Note: the PDK is modified. The flow below ran on ASAP7 with modified .lib files, in which the cells' delays, pin capacitances and power were randomly rescaled. The results are therefore not those of the original ASAP7. The other PDK files (.lef, .gds, wire RC) are unchanged.

`src/rtl/fx3_packet_writer.sv`:
```
// fx3_packet_writer: streams one buffered packet of 16-bit samples onto FX3 GPIF.
// Define FX3_PKTEND_EN to pulse nPktEnd low with the final word of each packet.
module fx3_packet_writer #(
  parameter int PACKET_WORDS = 8192,
  parameter int READ_LATENCY = 2
) (
  input  logic        fx3Clk,
  input  logic        nReset,
  input  logic        collectData,
  input  logic        dataAvailable,
  input  logic [15:0] dataIn,
  input  logic        fx3Ready,
  output logic        readData,
  output logic [15:0] fx3Data,
  output logic        nSlwr,
  output logic        nPktEnd,
  output logic        streamError,
  output logic [15:0] packetCount
);

  localparam int CW = (PACKET_WORDS > 1) ? $clog2(PACKET_WORDS) : 1;
  localparam int PD = READ_LATENCY + 1;
  localparam logic [CW-1:0] LAST = CW'(PACKET_WORDS - 1);

  localparam logic [1:0] S_IDLE  = 2'd0;
  localparam logic [1:0] S_READ  = 2'd1;
  localparam logic [1:0] S_DRAIN = 2'd2;
  localparam logic [1:0] S_DONE  = 2'd3;

  logic [1:0]    r_state;
  logic [CW-1:0] r_cnt;
  logic [PD-1:0] r_vpipe;
  logic [15:0]   r_data;
  logic [15:0]   r_pkts;
  logic          r_err;

  logic          w_start;
  logic          w_read;
  logic          w_last;
  logic          w_wr;
  logic          w_head_empty;
  logic [PD-1:0] w_head;

  assign w_start = collectData & dataAvailable & fx3Ready;
  assign w_read  = (r_state == S_READ);
  assign w_last  = w_read & (r_cnt == LAST);
  assign w_wr    = r_vpipe[PD-1];

  // DONE is entered as the final strobe leaves, so the count lands right after it
  always_comb begin
    w_head         = r_vpipe;
    w_head[PD-1]   = 1'b0;
  end
  assign w_head_empty = (w_head == '0);

  always_ff @(posedge fx3Clk or negedge nReset) begin
    if (!nReset) begin
      r_state <= S_IDLE;
      r_cnt   <= '0;
      r_pkts  <= '0;
    end else begin
      unique case (r_state)
        S_IDLE: begin
          if (w_start) begin
            r_state <= S_READ;
            r_cnt   <= '0;
          end
        end
        S_READ: begin
          r_cnt <= r_cnt + CW'(1);
          if (w_last) r_state <= S_DRAIN;
        end
        S_DRAIN: begin
          if (w_head_empty) begin
            r_state <= S_DONE;
            r_pkts  <= r_pkts + 16'd1;
          end
        end
        S_DONE:  r_state <= S_IDLE;
        default: r_state <= S_IDLE;
      endcase
    end
  end

  always_ff @(posedge fx3Clk or negedge nReset) begin
    if (!nReset) begin
      r_vpipe <= '0;
      r_data  <= '0;
      r_err   <= 1'b0;
    end else begin
      r_vpipe <= PD'({r_vpipe, w_read});
      r_data  <= dataIn;
      if (w_wr & ~fx3Ready)
        r_err <= 1'b1;
      else if (!collectData)
        r_err <= 1'b0;
    end
  end

`ifdef FX3_PKTEND_EN
  logic [PD-1:0] r_lpipe;

  always_ff @(posedge fx3Clk or negedge nReset) begin
    if (!nReset) r_lpipe <= '0;
    else         r_lpipe <= PD'({r_lpipe, w_last});
  end

  assign nPktEnd = ~r_lpipe[PD-1];
`else
  assign nPktEnd = 1'b1;
`endif

  assign readData    = w_read;
  assign fx3Data     = r_data;
  assign nSlwr       = ~w_wr;
  assign streamError = r_err;
  assign packetCount = r_pkts;

endmodule

```
`config.mk`:
```
export PLATFORM = asap7
export DESIGN_NAME = fx3_packet_writer
export DESIGN_NICKNAME = d
export VERILOG_FILES = /design/src/rtl/fx3_packet_writer.sv
export SDC_FILE = /design/constraint.sdc
export NUM_CORES = 1
export LEC_CHECK = 0
export BC_NLDM_LIB_FILES = /design/modified/asap7sc7p5t_AO_RVT_FF_nldm_211120.lib /design/modified/asap7sc7p5t_INVBUF_RVT_FF_nldm_220122.lib /design/modified/asap7sc7p5t_OA_RVT_FF_nldm_211120.lib /design/modified/asap7sc7p5t_SIMPLE_RVT_FF_nldm_211120.lib /design/modified/asap7sc7p5t_SEQ_RVT_FF_nldm_220123.lib
export BUFFER_PORTS_ARGS = -buffer_cell BUFx4_ASAP7_75t_R
export CORE_MARGIN = 0.5
export CORE_UTILIZATION = 33
export CORNER = BC
export CTS_CLUSTER_DIAMETER = 25
export CTS_CLUSTER_SIZE = 14
export DETAILED_ROUTE_END_ITERATION = 12
export GPL_ROUTABILITY_DRIVEN = 0
export SLEW_MARGIN = 25
export SYNTH_ARGS = -nofsm -noshare
export SYNTH_HDL_FRONTEND = slang
export SYNTH_SLANG_ARGS = --single-unit
```
`constraint.sdc`:
```
# times in ps, capacitances in fF
create_clock -name fx3Clk -period 560 [get_ports fx3Clk]
set_clock_uncertainty 15 [all_clocks]
set_input_delay 112 -clock fx3Clk [delete_from_list [all_inputs] [get_ports fx3Clk]]
set_output_delay 112 -clock fx3Clk [all_outputs]
set_load 10 [all_outputs]
```
`asap7_excerpts/config.mk`:
```
# From asap7/config.mk (excerpt)
# The design's config.mk overrides what is set with ?=.
export DONT_USE_CELLS          = *x1p*_ASAP7* *xp*_ASAP7*
export DONT_USE_CELLS          += SDF* ICG*
export IO_PLACER_H             ?= M4
export IO_PLACER_V             ?= M5
export PLACE_DENSITY ?= 0.60
export MIN_ROUTING_LAYER       ?= M2
export MIN_CLK_ROUTING_LAYER   ?= M4
export MAX_ROUTING_LAYER       ?= M7
```
`asap7_excerpts/tech.lef`:
```
# From asap7/lef/asap7_tech_1x_201209.lef (excerpt)
LAYER M1
  TYPE ROUTING ;
  DIRECTION VERTICAL ;
  PITCH 0.036 ;
  WIDTH 0.018 ;
END M1
LAYER M2
  TYPE ROUTING ;
  DIRECTION HORIZONTAL ;
  WIDTH 0.018 ;
  PITCH 0.045 0.036 ;
END M2
LAYER M3
  TYPE ROUTING ;
  DIRECTION VERTICAL ;
  PITCH 0.036 ;
  WIDTH 0.018 ;
END M3
LAYER M4
  TYPE ROUTING ;
  DIRECTION HORIZONTAL ;
  PITCH 0.048 ;
  WIDTH 0.024 ;
END M4
LAYER M5
  TYPE ROUTING ;
  DIRECTION VERTICAL ;
  PITCH 0.048 ;
  WIDTH 0.024 ;
END M5
LAYER M6
  TYPE ROUTING ;
  DIRECTION HORIZONTAL ;
  PITCH 0.064 ;
  WIDTH 0.032 ;
END M6
LAYER M7
  TYPE ROUTING ;
  DIRECTION VERTICAL ;
  PITCH 0.064 ;
  WIDTH 0.032 ;
  TYPE ROUTING ;
  DIRECTION VERTICAL ;
END M7
# From asap7/lef/asap7sc7p5t_28_R_1x_220121a.lef (excerpt)
SITE asap7sc7p5t
  CLASS CORE ;
  SIZE 0.054 BY 0.270 ;
END asap7sc7p5t
```
`asap7_excerpts/setRC.tcl`:
```
# From asap7/setRC.tcl (excerpt)
# kohm/um and fF/um, for estimates until the routed wires are extracted.
set_layer_rc -layer M2 -resistance 4.62311E-02 -capacitance 1.84542E-01
set_layer_rc -layer M3 -resistance 3.63251E-02 -capacitance 1.53955E-01
set_layer_rc -layer M4 -resistance 2.03083E-02 -capacitance 1.89434E-01
set_layer_rc -layer M5 -resistance 1.93005E-02 -capacitance 1.71593E-01
set_layer_rc -layer M6 -resistance 1.18619E-02 -capacitance 1.76146E-01
set_layer_rc -layer M7 -resistance 1.25311E-02 -capacitance 1.47030E-01
set_wire_rc -signal -resistance 3.23151E-02 -capacitance 1.73323E-01
set_wire_rc -clock -resistance 5.13971E-02 -capacitance 1.44549E-01
```
`asap7_excerpts/modified/cells.lib`:
```
/* modified .lib: these are not the original PDK's values */
/* An excerpt, not the whole library; the values are the modified ones that the flow read. It holds,
   for a selection of cell families, the type with the most total area after synthesis of run 1. It
   also covers part of the worst setup path after layout of run 1. Delay tables are given for some
   arcs of that path, cut to the rows and columns near its slews and loads. The other tables are
   samples, cut to their first index points. Units and nominal conditions, the same in each file,
   are given once. Everything else is left out. */
/* /design/modified/asap7sc7p5t_AO_RVT_FF_nldm_211120.lib (modified) */
library (asap7sc7p5t_AO_RVT_FF_nldm_211120) {
  delay_model : table_lookup;
  capacitive_load_unit (1,ff);
  leakage_power_unit : "1pW";
  time_unit : "1ps";
  voltage_unit : "1V";
  nom_voltage : 0.77;
  lu_table_template (delay_template_7x7_x1) {
    variable_1 : input_net_transition;
    variable_2 : total_output_net_capacitance;
  }
  cell (AO21x1_ASAP7_75t_R) {
    area : 0.08748;
    leakage_power () {
      value : 59.871;
    }
    pin (Y) {
      direction : output;
      function : "(A1 * A2) + (B)";
      max_capacitance : 46.08;
      timing () {
        related_pin : "A1";
        timing_sense : positive_unate;
        timing_type : combinational;
        cell_rise (delay_template_7x7_x1) {
          index_1 ("5, 10, 20");
          index_2 ("0.72, 1.44, 2.88");
          values ( \
            "14.0283, 16.6162, 21.2515", \
            "15.0271, 17.6193, 22.2485", \
            "16.6809, 19.3205, 23.9989" \
          );
        }
      }
    }
    pin (A1) {
      direction : input;
      capacitance : 0.539407;
    }
    pin (A2) {
      direction : input;
      capacitance : 0.551731;
    }
    pin (B) {
      direction : input;
      capacitance : 0.551983;
    }
  }
}
/* /design/modified/asap7sc7p5t_INVBUF_RVT_FF_nldm_220122.lib (modified) */
library (asap7sc7p5t_INVBUF_RVT_FF_nldm_211120) {
  lu_table_template (delay_template_7x7_x1) {
    variable_1 : input_net_transition;
    variable_2 : total_output_net_capacitance;
  }
  power_lut_template (power_template_7x7_x1) {
    variable_1 : input_transition_time;
    variable_2 : total_output_net_capacitance;
  }
  cell (BUFx4_ASAP7_75t_R) {
    area : 0.10206;
    pin (Y) {
      direction : output;
      function : "A";
      max_capacitance : 184.32;
      timing () {
        related_pin : "A";
        timing_sense : positive_unate;
        timing_type : combinational;
        cell_fall (delay_template_7x7_x1) {
          index_1 ("20, 40, 80");
          index_2 ("2.88, 5.76, 11.52");
          values ( \
            "32.2943, 35.8, 41.5674", \
            "40.6818, 44.2604, 50.0778", \
            "52.6447, 56.4916, 62.5172" \
          );
        }
      }
    }
    pin (A) {
      direction : input;
      capacitance : 0.581966;
    }
  }
  cell (BUFx6f_ASAP7_75t_R) {
    area : 0.1458;
    leakage_power () {
      value : 328.772;
    }
    pin (Y) {
      direction : output;
      function : "A";
      max_capacitance : 184.32;
    }
    pin (A) {
      direction : input;
      capacitance : 1.33316;
    }
  }
  cell (INVx1_ASAP7_75t_R) {
    area : 0.04374;
    leakage_power () {
      value : 43.7057;
    }
    pin (Y) {
      direction : output;
      function : "!A";
      max_capacitance : 46.08;
      timing () {
        related_pin : "A";
        timing_sense : negative_unate;
        timing_type : combinational;
        cell_fall (delay_template_7x7_x1) {
          index_1 ("40, 80");
          index_2 ("2.88, 5.76, 11.52");
          values ( \
            "14.0207, 20.4374, 30.6802", \
            "18.0158, 26.7202, 39.7762" \
          );
        }
      }
      internal_power () {
        related_pin : "A";
        rise_power (power_template_7x7_x1) {
          index_1 ("5, 10, 20");
          index_2 ("0.72, 1.44, 2.88");
          values ( \
            "0.117086, 0.120587, 0.123461", \
            "0.112733, 0.114841, 0.116974", \
            "0.114254, 0.115077, 0.115764" \
          );
        }
      }
    }
    pin (A) {
      direction : input;
      capacitance : 0.629019;
    }
  }
}
/* /design/modified/asap7sc7p5t_OA_RVT_FF_nldm_211120.lib (modified) */
library (asap7sc7p5t_OA_RVT_FF_nldm_211120) {
  lu_table_template (delay_template_7x7_x1) {
    variable_1 : input_net_transition;
    variable_2 : total_output_net_capacitance;
  }
  cell (OAI21x1_ASAP7_75t_R) {
    area : 0.11664;
    leakage_power () {
      value : 117.215;
    }
    pin (Y) {
      direction : output;
      function : "(!A1 * !A2) + (!B)";
      max_capacitance : 46.08;
      timing () {
        related_pin : "A1";
        timing_sense : negative_unate;
        timing_type : combinational;
        cell_rise (delay_template_7x7_x1) {
          index_1 ("5, 10, 20");
          index_2 ("0.72, 1.44, 2.88");
          values ( \
            "9.14892, 11.448, 15.8964", \
            "10.9554, 13.2185, 17.6804", \
            "13.9703, 16.7694, 21.549" \
          );
        }
      }
    }
    pin (A1) {
      direction : input;
      capacitance : 1.53662;
    }
    pin (A2) {
      direction : input;
      capacitance : 1.33786;
    }
    pin (B) {
      direction : input;
      capacitance : 1.70982;
    }
  }
}
/* /design/modified/asap7sc7p5t_SIMPLE_RVT_FF_nldm_211120.lib (modified) */
library (asap7sc7p5t_SIMPLE_RVT_FF_nldm_250407) {
  lu_table_template (delay_template_7x7) {
    variable_1 : input_net_transition;
    variable_2 : total_output_net_capacitance;
  }
  power_lut_template (power_template_7x7) {
    variable_1 : input_transition_time;
    variable_2 : total_output_net_capacitance;
  }
  cell (AND3x1_ASAP7_75t_R) {
    area : 0.08748;
    cell_leakage_power : 47.7169;
    leakage_power () {
      value : 47.7169;
    }
    pin (Y) {
      direction : output;
      function : "(A * B * C)";
      max_capacitance : 46.08;
      timing () {
        related_pin : "A";
        timing_sense : positive_unate;
        timing_type : combinational;
        cell_rise (delay_template_7x7) {
          index_1 ("5, 10");
          index_2 ("0.72, 1.44");
          values ( \
            "21.4861, 24.9781", \
            "23.199, 26.6716" \
          );
        }
      }
    }
    pin (A) {
      direction : input;
      capacitance : 0.672922;
    }
    pin (B) {
      direction : input;
      capacitance : 0.63082;
    }
    pin (C) {
      direction : input;
      capacitance : 0.66478;
    }
  }
  cell (NAND2x1_ASAP7_75t_R) {
    area : 0.08748;
    cell_leakage_power : 48.195;
    leakage_power () {
      value : 48.195;
    }
    pin (Y) {
      direction : output;
      function : "(!A) + (!B)";
      max_capacitance : 46.08;
      timing () {
        related_pin : "A";
        timing_sense : negative_unate;
        timing_type : combinational;
        cell_rise (delay_template_7x7) {
          index_1 ("40, 80");
          index_2 ("5.76, 11.52");
          values ( \
            "32.4853, 47.2739", \
            "43.5688, 60.9005" \
          );
        }
      }
    }
    pin (A) {
      direction : input;
      capacitance : 0.927923;
    }
    pin (B) {
      direction : input;
      capacitance : 0.929273;
    }
  }
  cell (NOR2x1_ASAP7_75t_R) {
    area : 0.08748;
    cell_leakage_power : 29.3587;
    leakage_power () {
      value : 29.3587;
    }
    pin (Y) {
      direction : output;
      function : "(!A * !B)";
      max_capacitance : 46.08;
      timing () {
        related_pin : "A";
        timing_sense : negative_unate;
        timing_type : combinational;
        cell_rise (delay_template_7x7) {
          index_1 ("5, 10");
          index_2 ("0.72, 1.44");
          values ( \
            "6.24663, 7.9858", \
            "7.36866, 9.16334" \
          );
        }
      }
    }
    pin (A) {
      direction : input;
      capacitance : 1.35091;
    }
    pin (B) {
      direction : input;
      capacitance : 1.3692;
    }
  }
  cell (OR4x1_ASAP7_75t_R) {
    area : 0.10206;
    cell_leakage_power : 44.3886;
    leakage_power () {
      value : 44.3886;
    }
    pin (Y) {
      direction : output;
      function : "(A) + (B) + (C) + (D)";
      max_capacitance : 46.08;
      timing () {
        related_pin : "A";
        timing_sense : positive_unate;
        timing_type : combinational;
        cell_rise (delay_template_7x7) {
          index_1 ("5, 10, 20");
          index_2 ("0.72, 1.44, 2.88");
          values ( \
            "10.8746, 13.1199, 17.3309", \
            "12.4284, 14.6764, 18.8997", \
            "14.5703, 16.8631, 21.1223" \
          );
        }
      }
    }
    pin (A) {
      direction : input;
      capacitance : 0.630653;
    }
    pin (B) {
      direction : input;
      capacitance : 0.589099;
    }
    pin (C) {
      direction : input;
      capacitance : 0.587841;
    }
    pin (D) {
      direction : input;
      capacitance : 0.605225;
    }
  }
  cell (TIEHIx1_ASAP7_75t_R) {
    area : 0.04374;
    cell_leakage_power : 0.579447;
    leakage_power () {
      value : 0.579447;
    }
    pin (H) {
      direction : output;
      function : "1";
    }
  }
  cell (XNOR2x2_ASAP7_75t_R) {
    area : 0.16038;
    cell_leakage_power : 166.714;
    leakage_power () {
      value : 166.714;
    }
    pin (Y) {
      direction : output;
      function : "(A * B) + (!A * !B)";
      max_capacitance : 92.16;
      timing () {
        related_pin : "A";
        timing_sense : non_unate;
        timing_type : combinational;
        cell_rise (delay_template_7x7) {
          index_1 ("5, 10");
          index_2 ("1.44, 2.88, 5.76");
          values ( \
            "25.9191, 28.7534, 33.8419", \
            "27.3634, 30.2044, 35.2878" \
          );
        }
      }
      internal_power () {
        related_pin : "B";
        rise_power (power_template_7x7) {
          index_1 ("5, 10, 20");
          index_2 ("1.44, 2.88");
          values ( \
            "0.871257, 0.885006", \
            "0.862934, 0.87586", \
            "0.857888, 0.871073" \
          );
        }
      }
    }
    pin (A) {
      direction : input;
      capacitance : 1.27704;
    }
    pin (B) {
      direction : input;
      capacitance : 1.19692;
    }
  }
}
/* /design/modified/asap7sc7p5t_SEQ_RVT_FF_nldm_220123.lib (modified) */
library (asap7sc7p5t_SEQ_RVT_FF_nldm_220123) {
  lu_table_template (delay_template_7x7) {
    variable_1 : input_net_transition;
    variable_2 : total_output_net_capacitance;
  }
  power_lut_template (passive_power_template_7x1) {
    variable_1 : input_transition_time;
  }
  cell (DFFASRHQNx1_ASAP7_75t_R) {
    area : 0.37908;
    leakage_power () {
      value : 162.07;
    }
    pin (QN) {
      direction : output;
      function : "IQN";
      max_capacitance : 46.08;
      timing () {
        related_pin : "CLK";
        timing_sense : non_unate;
        timing_type : rising_edge;
        cell_fall (delay_template_7x7) {
          index_1 ("40, 80");
          index_2 ("2.88, 5.76, 11.52");
          values ( \
            "71.2553, 83.6893, 103.738", \
            "78.3656, 90.7938, 110.864" \
          );
        }
      }
    }
    pin (CLK) {
      direction : input;
      capacitance : 0.598751;
      internal_power () {
        when : "(!D * !RESETN * !SETN * !QN)";
        rise_power (passive_power_template_7x1) {
          index_1 ("5, 10");
          values ( \
            "0.197355, 0.194499" \
          );
        }
      }
    }
    pin (D) {
      direction : input;
      capacitance : 0.741881;
    }
    pin (RESETN) {
      direction : input;
      capacitance : 0.955462;
    }
    pin (SETN) {
      direction : input;
      capacitance : 1.38571;
    }
    ff (IQN,IQNN) {
      clear : "!SETN";
      clocked_on : "CLK";
      next_state : "!D";
      preset : "!RESETN";
    }
  }
}
```
# results with the modified .lib
# The excerpt's cells in the synthesized netlist of run 1
# synth_cell_usage
cell	count	area_um2
DFFASRHQNx1	51	19.333
XNOR2x2	16	2.566
INVx1	44	1.925
OAI21x1	10	1.166
OR4x1	11	1.123
AO21x1	10	0.875
NOR2x1	10	0.875
NAND2x1	5	0.437
BUFx6f	2	0.292
AND3x1	3	0.262
TIEHIx1	1	0.044
types not in the excerpt (16)	40	4.112
total	203	33.009

# Slew, load and delay along the final worst setup path of run 1
# Extracted parasitics: loads include the wires, and delays are computed at the effective capacitance, not at the whole load.
# layout_launch
kind	register -> output
launch_clock_arrival_ps	61.7
# layout_arcs
cell	arc	edge_in_out	input_wire_delay_ps	input_transition_ps	fanout	load_fF	arc_delay_ps
DFFASRHQNx1	CLK to QN	rise to fall	0.0	53.0	9	8.27	94.5
NAND2x1	A to Y	fall to rise	0.3	70.3	8	9.49	51.5
INVx1	A to Y	rise to fall	0.4	71.4	13	9.82	33.7
BUFx4	A to Y	fall to fall	0.7	49.4	1	10.10	51.1
# layout_path_end
t_arrival_ps	294.9
required_time_ps	433.0
setup_slack_ps	138.1

# results with the modified .lib
==> out/results.tsv, run 1 <==
metric	value	unit
die height	11.0	um
filler instances	522	
Post-CTS Resized	0	
crit share post-route	0.753	
Pleak	19.5	nW
row count	36	
Starting Density	0.342	
Detailed Place HPWL	399	um
TritonRoute pass-1 iters	2	
worst reg2reg startpoint	packetCount[1]	
area of the core	96.6	sq um
share of layout cells above drive strength 1	0.313	
RSZ-0062 raised after global routing	no	
count of cell types in the netlist	27	
Crit path required time	433	ps
Worst Setup EP	readData	
Reg area	19.3	sq um
DR WL M4	47	um
number of global-route vias before repair	1923	
H-tree depth	2	
Main synth FF type	DFFASRHQNx1	
gr ovfl total	0	
maximum capacitance violations	0	
post-route minimum period	422	ps
worst hold path class	reg -> reg	
Area Overhead vs Synth	30.7	%
routed vias	2101	
Cells after Synth	203	
Mapped Area	33.0	sq um
first-pass GRT wire length	865	um
CTS Buf Count	5	
Max VDD drop	1.68	mV
final setup TNS	0	ps
Fin. Hold Viols	0	
initial DRC count	69	
drt via density	5.50	
fmax	2.37	GHz
CP max FO	13	
Final ANT Viol Nets	0	
root cell of the clock tree	BUFx2	
WP data arrival	295	ps
Avg WL per Cell	1.39	um
Setup crit end kind	output pin	
post-CTS setup buffer count	0	
gr usage total	0.0550	
post-synthesis async set-or-reset flop share	1.00	
Slew Limit Fails	0	
Top Ports	57	
port buffer count	55	
DR WL M3	254	um
Seq/Total Area, Yosys	0.586	
CP Launch Point	r_state[1]	
Worst slew margin	0.539	
DRC errors left	0	
die area	121	sq um
# nets final	330	
path depth of the worst reg2reg path	4	
# setup viols final	0	
Syn. warnings	1	
# hold bufs at CTS	0	
Power Density	5430	nW/um^2
Multi-input gate area	11.0	sq um
post-layout util	0.447	
clock-pin slew on the worst setup and hold paths	53	ps
die width	11.0	um
Mapped Avg Cell Area	0.163	sq um
Bufs on Longest Clock Path	2	
CTS Sinks	51	
wire length on M2	205	um
worst-margin pin slew	148	ps
largest net degree at the start of global routing	52	
critical path class	reg -> out	
outcome	finished clean	
Startpoint Class	flip-flop	
# diodes	0	
reg-to-reg endpoint	packetCount[13]	
Top Metal Used	M5	
Worst R2R Setup Slack	286	ps
CTS tree	done	
worst-skew pair later-pin latency	62	ps
Seq cells post-synth	51	
Total Wirelength	531	um
==> where the power goes <==
group | switching, W | internal (W)
Sequential | 0.0000195 | 0.0000697
Clock | 0.0000518 | 0.0000155
Combinational | 0.0000490 | 0.0000288
Total | 0.000120 | 0.000114
==> critical path: stages, from the launching register on <==
cell	delay [ps]
DFFASRHQNx1	95
NAND2x1	51
INVx1	34
BUFx4	51
==> layout make-up <==
cell class,instances,share of cell area
Timing Repair Buffer,55,0.130
Multi-Input combinational cell,100,0.256
Inverter,44,0.0446
Tap cell,72,0.0487
Tie cell,52,0.0527
Sequential cell,51,0.448
Clock buffer,5,0.00845
Clock inverter,3,0.0115
==> worst min-delay path by stage <==
stage,from,endpoint,slack (ps),depth (start not counted)
floorplan,r_vpipe[0],r_vpipe[1],26,1
global placement,r_vpipe[0],r_vpipe[1],27,1
detailed placement,r_vpipe[0],r_vpipe[1],27,1
CTS,r_vpipe[0],r_vpipe[1],28,1
global route,dataIn[11],fx3Data[11],27,1
finish,r_vpipe[0],r_vpipe[1],28,1
==> logic make-up after synthesis <==
| kind of cell | after synthesis | share of synthesized area |
|---|---|---|
| AO/OA/AOI/OAI | 30 | 0.0972 |
| flip-flops | 51 | 0.586 |
| XOR/XNOR | 16 | 0.0777 |
| AND/OR/NAND/NOR | 54 | 0.159 |
| other | 1 | 0.00133 |
| buffers and inverters | 51 | 0.0791 |
==> metrics by stage <==
step	total power [W]	setup slack [ps]	std cells	hold slack [ps]	area, sq um
after global routing	0.000244	126	382	26.9	43.1
after detailed placement	0.000168	214	374	27.2	42.3
final	0.000234	138	382	27.6	43.1
after global placement	0.000168	217	374	26.5	42.3
after CTS	0.000236	137	382	27.9	43.1
after floorplan	0.000153	267	254	25.6	35.2
==> flip-flops by register name, indices dropped and copies added, names as in the netlist <==
register / flops
packetCount: 16
fx3Data: 16
r_state: 2
streamError: 1
r_cnt: 13
r_vpipe: 3
==> per-layer routing <==
layer	vias up	GRT usage
M3	109	0.106
M5	0	0.0236
M6	0	0
M1	809	-
M7	-	0
M4	32	0.0199
M2	1151	0.123
==> placed cells by master, fill, tap and decap left out <==
master and n:
BUFx4 55, TIEHIx1 52, DFFASRHQNx1 51, INVx1 44, XNOR2x2 16, OR4x1 11
OR3x1 10, NOR2x1 10, OAI21x1 10, AO21x1 10, NAND2x1 5, OA21x2 5
BUFx2 5, AND3x1 3, OR4x2 3, OR5x1 3, AND2x2 2, OR3x4 2
OR3x2 2, AOI21x1 2, AO22x2 1, OA211x2 1, AO221x2 1, AND4x1 1
OR2x4 1, AND5x1 1, INVx2 1, CKINVDCx6p67 1, INVx4 1
==> cells in the mapped netlist (3+ instances only) <==
master       instances  area [sq um]
AO21x1              10         0.875
OR5x1                3         0.350
DFFASRHQNx1         51          19.3
OR4x1               11          1.12
BUFx2                3         0.219
NAND2x1              5         0.437
INVx1               44          1.92
OA21x2               5         0.510
OR4x2                3         0.350
AND3x1               3         0.262
XNOR2x2             16          2.57
OR3x1               10         0.875
NOR2x1              10         0.875
OAI21x1             10          1.17
Power figures use the tool's default switching activity.
==> run 2, diff against run 1 <==
==> constraint.sdc (replaced) <==
# times in ps, capacitances in fF
create_clock -name fx3Clk -period 386 [get_ports fx3Clk]
set_clock_uncertainty 15 [all_clocks]
set_input_delay 77.2 -clock fx3Clk [delete_from_list [all_inputs] [get_ports fx3Clk]]
set_output_delay 77.2 -clock fx3Clk [all_outputs]
set_load 10 [all_outputs]
# results with the modified .lib
==> out/results.tsv, run 2 (synthesis results as in run 1) <==
metric	value	unit
Starting Density	0.342	
# nets final	347	
gr usage total	0.0572	
clock-pin slew on the worst setup and hold paths	53	ps
Power Density	7750	nW/um^2
filler instances	492	
crit share post-route	0.974	
Detailed Place HPWL	392	um
commonest non-fill, non-tap cells in the layout	BUFx4, TIEHIx1, DFFASRHQNx1	
Bufs on Longest Clock Path	2	
routed vias	2186	
TritonRoute pass-1 iters	2	
gr ovfl total	0	
worst hold path class	in -> reg	
die height	11.0	um
root cell of the clock tree	BUFx2	
Setup crit end kind	output pin	
Pleak	20.6	nW
commonest non-fill, non-tap cell in the layout	BUFx4	
worst-skew pair later-pin latency	62	ps
worst reg2reg startpoint	packetCount[1]	
Crit path required time	294	ps
# diodes	0	
final setup TNS	0	ps
path depth of the worst reg2reg path	4	
H-tree depth	2	
Multi-input gate area	11.0	sq um
critical path's largest stage delay	80	ps
Startpoint Class	flip-flop	
row count	36	
DR WL M3	259	um
critical path's top delay family	buffers and inverters	
first-pass GRT wire length	918	um
CTS tree	done	
worst-margin pin slew	148	ps
Buf/Inv on CP	3	
drt via density	5.48	
die width	11.0	um
DP Area	42.3	sq um
Max VDD drop	2.78	mV
Worst Setup EP	readData	
Worst R2R Setup Slack	114	ps
DR WL M4	43	um
# setup viols final	0	
outcome	finished clean	
Final ANT Viol Nets	0	
Post-Layout Inst Area	44.4	sq um
largest net degree at the start of global routing	52	
fmax	2.66	GHz
fin cells	399	
share of layout cells above drive strength 1	0.349	
CTS Buf Count	5	
CP Launch Point	r_state[0]	
Top Ports	57	
Reg area	19.3	sq um
wire length on M2	209	um
critical path depth	4	
initial DRC count	61	
WP data arrival	284	ps
maximum capacitance violations	0	
Area Overhead vs Synth	34.5	%
final total power	0.000344	W
placed cell count	374	
port buffer count	55	
CP max FO	13	
Avg WL per Cell	1.35	um
number of global-route vias before repair	2119	
Fin. Hold Viols	0	
Slew Limit Fails	0	
DRC errors left	0	
die area	121	sq um
area of the core	96.6	sq um
Critical Path Slowest Stage Cell	DFFASRHQNx1	
post-route minimum period	376	ps
Total Wirelength	539	um
critical path class	reg -> out	
CTS Sinks	51	
reg-to-reg endpoint	packetCount[10]	
CP dominant cell by count	INVx1	
RSZ-0062 raised after global routing	no	
critical path, cell by cell	INVx1 > NAND2x1 > INVx1 > BUFx4	
Worst slew margin	0.536	
post-layout util	0.460	
## run 2: cell types whose count changed in the layout (fill, tap and decap cells not counted), sizes merged
cell and delta:
BUF +17
## run 2: layout make-up
| cell class | instances | share of cell area |
|---|---|---|
| clock buffer | 5 | 0.00821 |
| clock inverter | 3 | 0.0112 |
| inverter | 44 | 0.0434 |
| multi-input combinational | 100 | 0.248 |
| sequential | 51 | 0.436 |
| tap | 72 | 0.0473 |
| tie | 52 | 0.0512 |
| timing repair buffer | 72 | 0.155 |
## run 2: how the worst min path moves through the flow
stage	start	endpoint	cells past startpoint	slack [ps]
after floorplan	r_vpipe[0]	r_vpipe[1]	1	26
after global placement	r_vpipe[0]	r_vpipe[1]	1	28
after detailed placement	r_vpipe[1]	r_vpipe[2]	1	29
after CTS	dataIn[13]	fx3Data[13]	2	10
after global routing	dataIn[1]	fx3Data[1]	2	7
final	dataIn[0]	fx3Data[0]	2	13
## run 2: timing repair
item                                    in CTS  in global routing
endpoints found under the setup margin       1                  0
hold buffers                                16                  0
gates resized for setup                      0                  0
setup buffers                                1                  0
endpoints found under the hold margin       16                  0
## run 2: metal layers
| metal | global-route usage | vias to the layer above | part of all wire |
|---|---|---|---|
| M2 | 0.127 | 1199 | 0.39 |
| M7 | 0 | - | 0 |
| M3 | 0.111 | 109 | 0.48 |
| M4 | 0.0189 | 35 | 0.080 |
| M6 | 0 | 0 | 0 |
| M1 | - | 843 | - |
| M5 | 0.0260 | 0 | 0.050 |
## run 2: through the flow
step,setup WS (ps),hold slack [ps]
2_1_floorplan,128,25.6
3_3_place_gp,78.0,28.2
3_5_place_dp,75.1,28.6
4_1_cts,11.1,10.5
5_1_grt,0.442,7.16
6_report,10.1,12.9
## run 2: power by group
group / switching [W] / internal (W) / total, W
Clock: 0.0000755 / 0.0000228 / 0.0000983
Combinational: 0.0000715 / 0.0000442 / 0.000116
Sequential: 0.0000287 / 0.000101 / 0.000130
Total: 0.000176 / 0.000168 / 0.000344
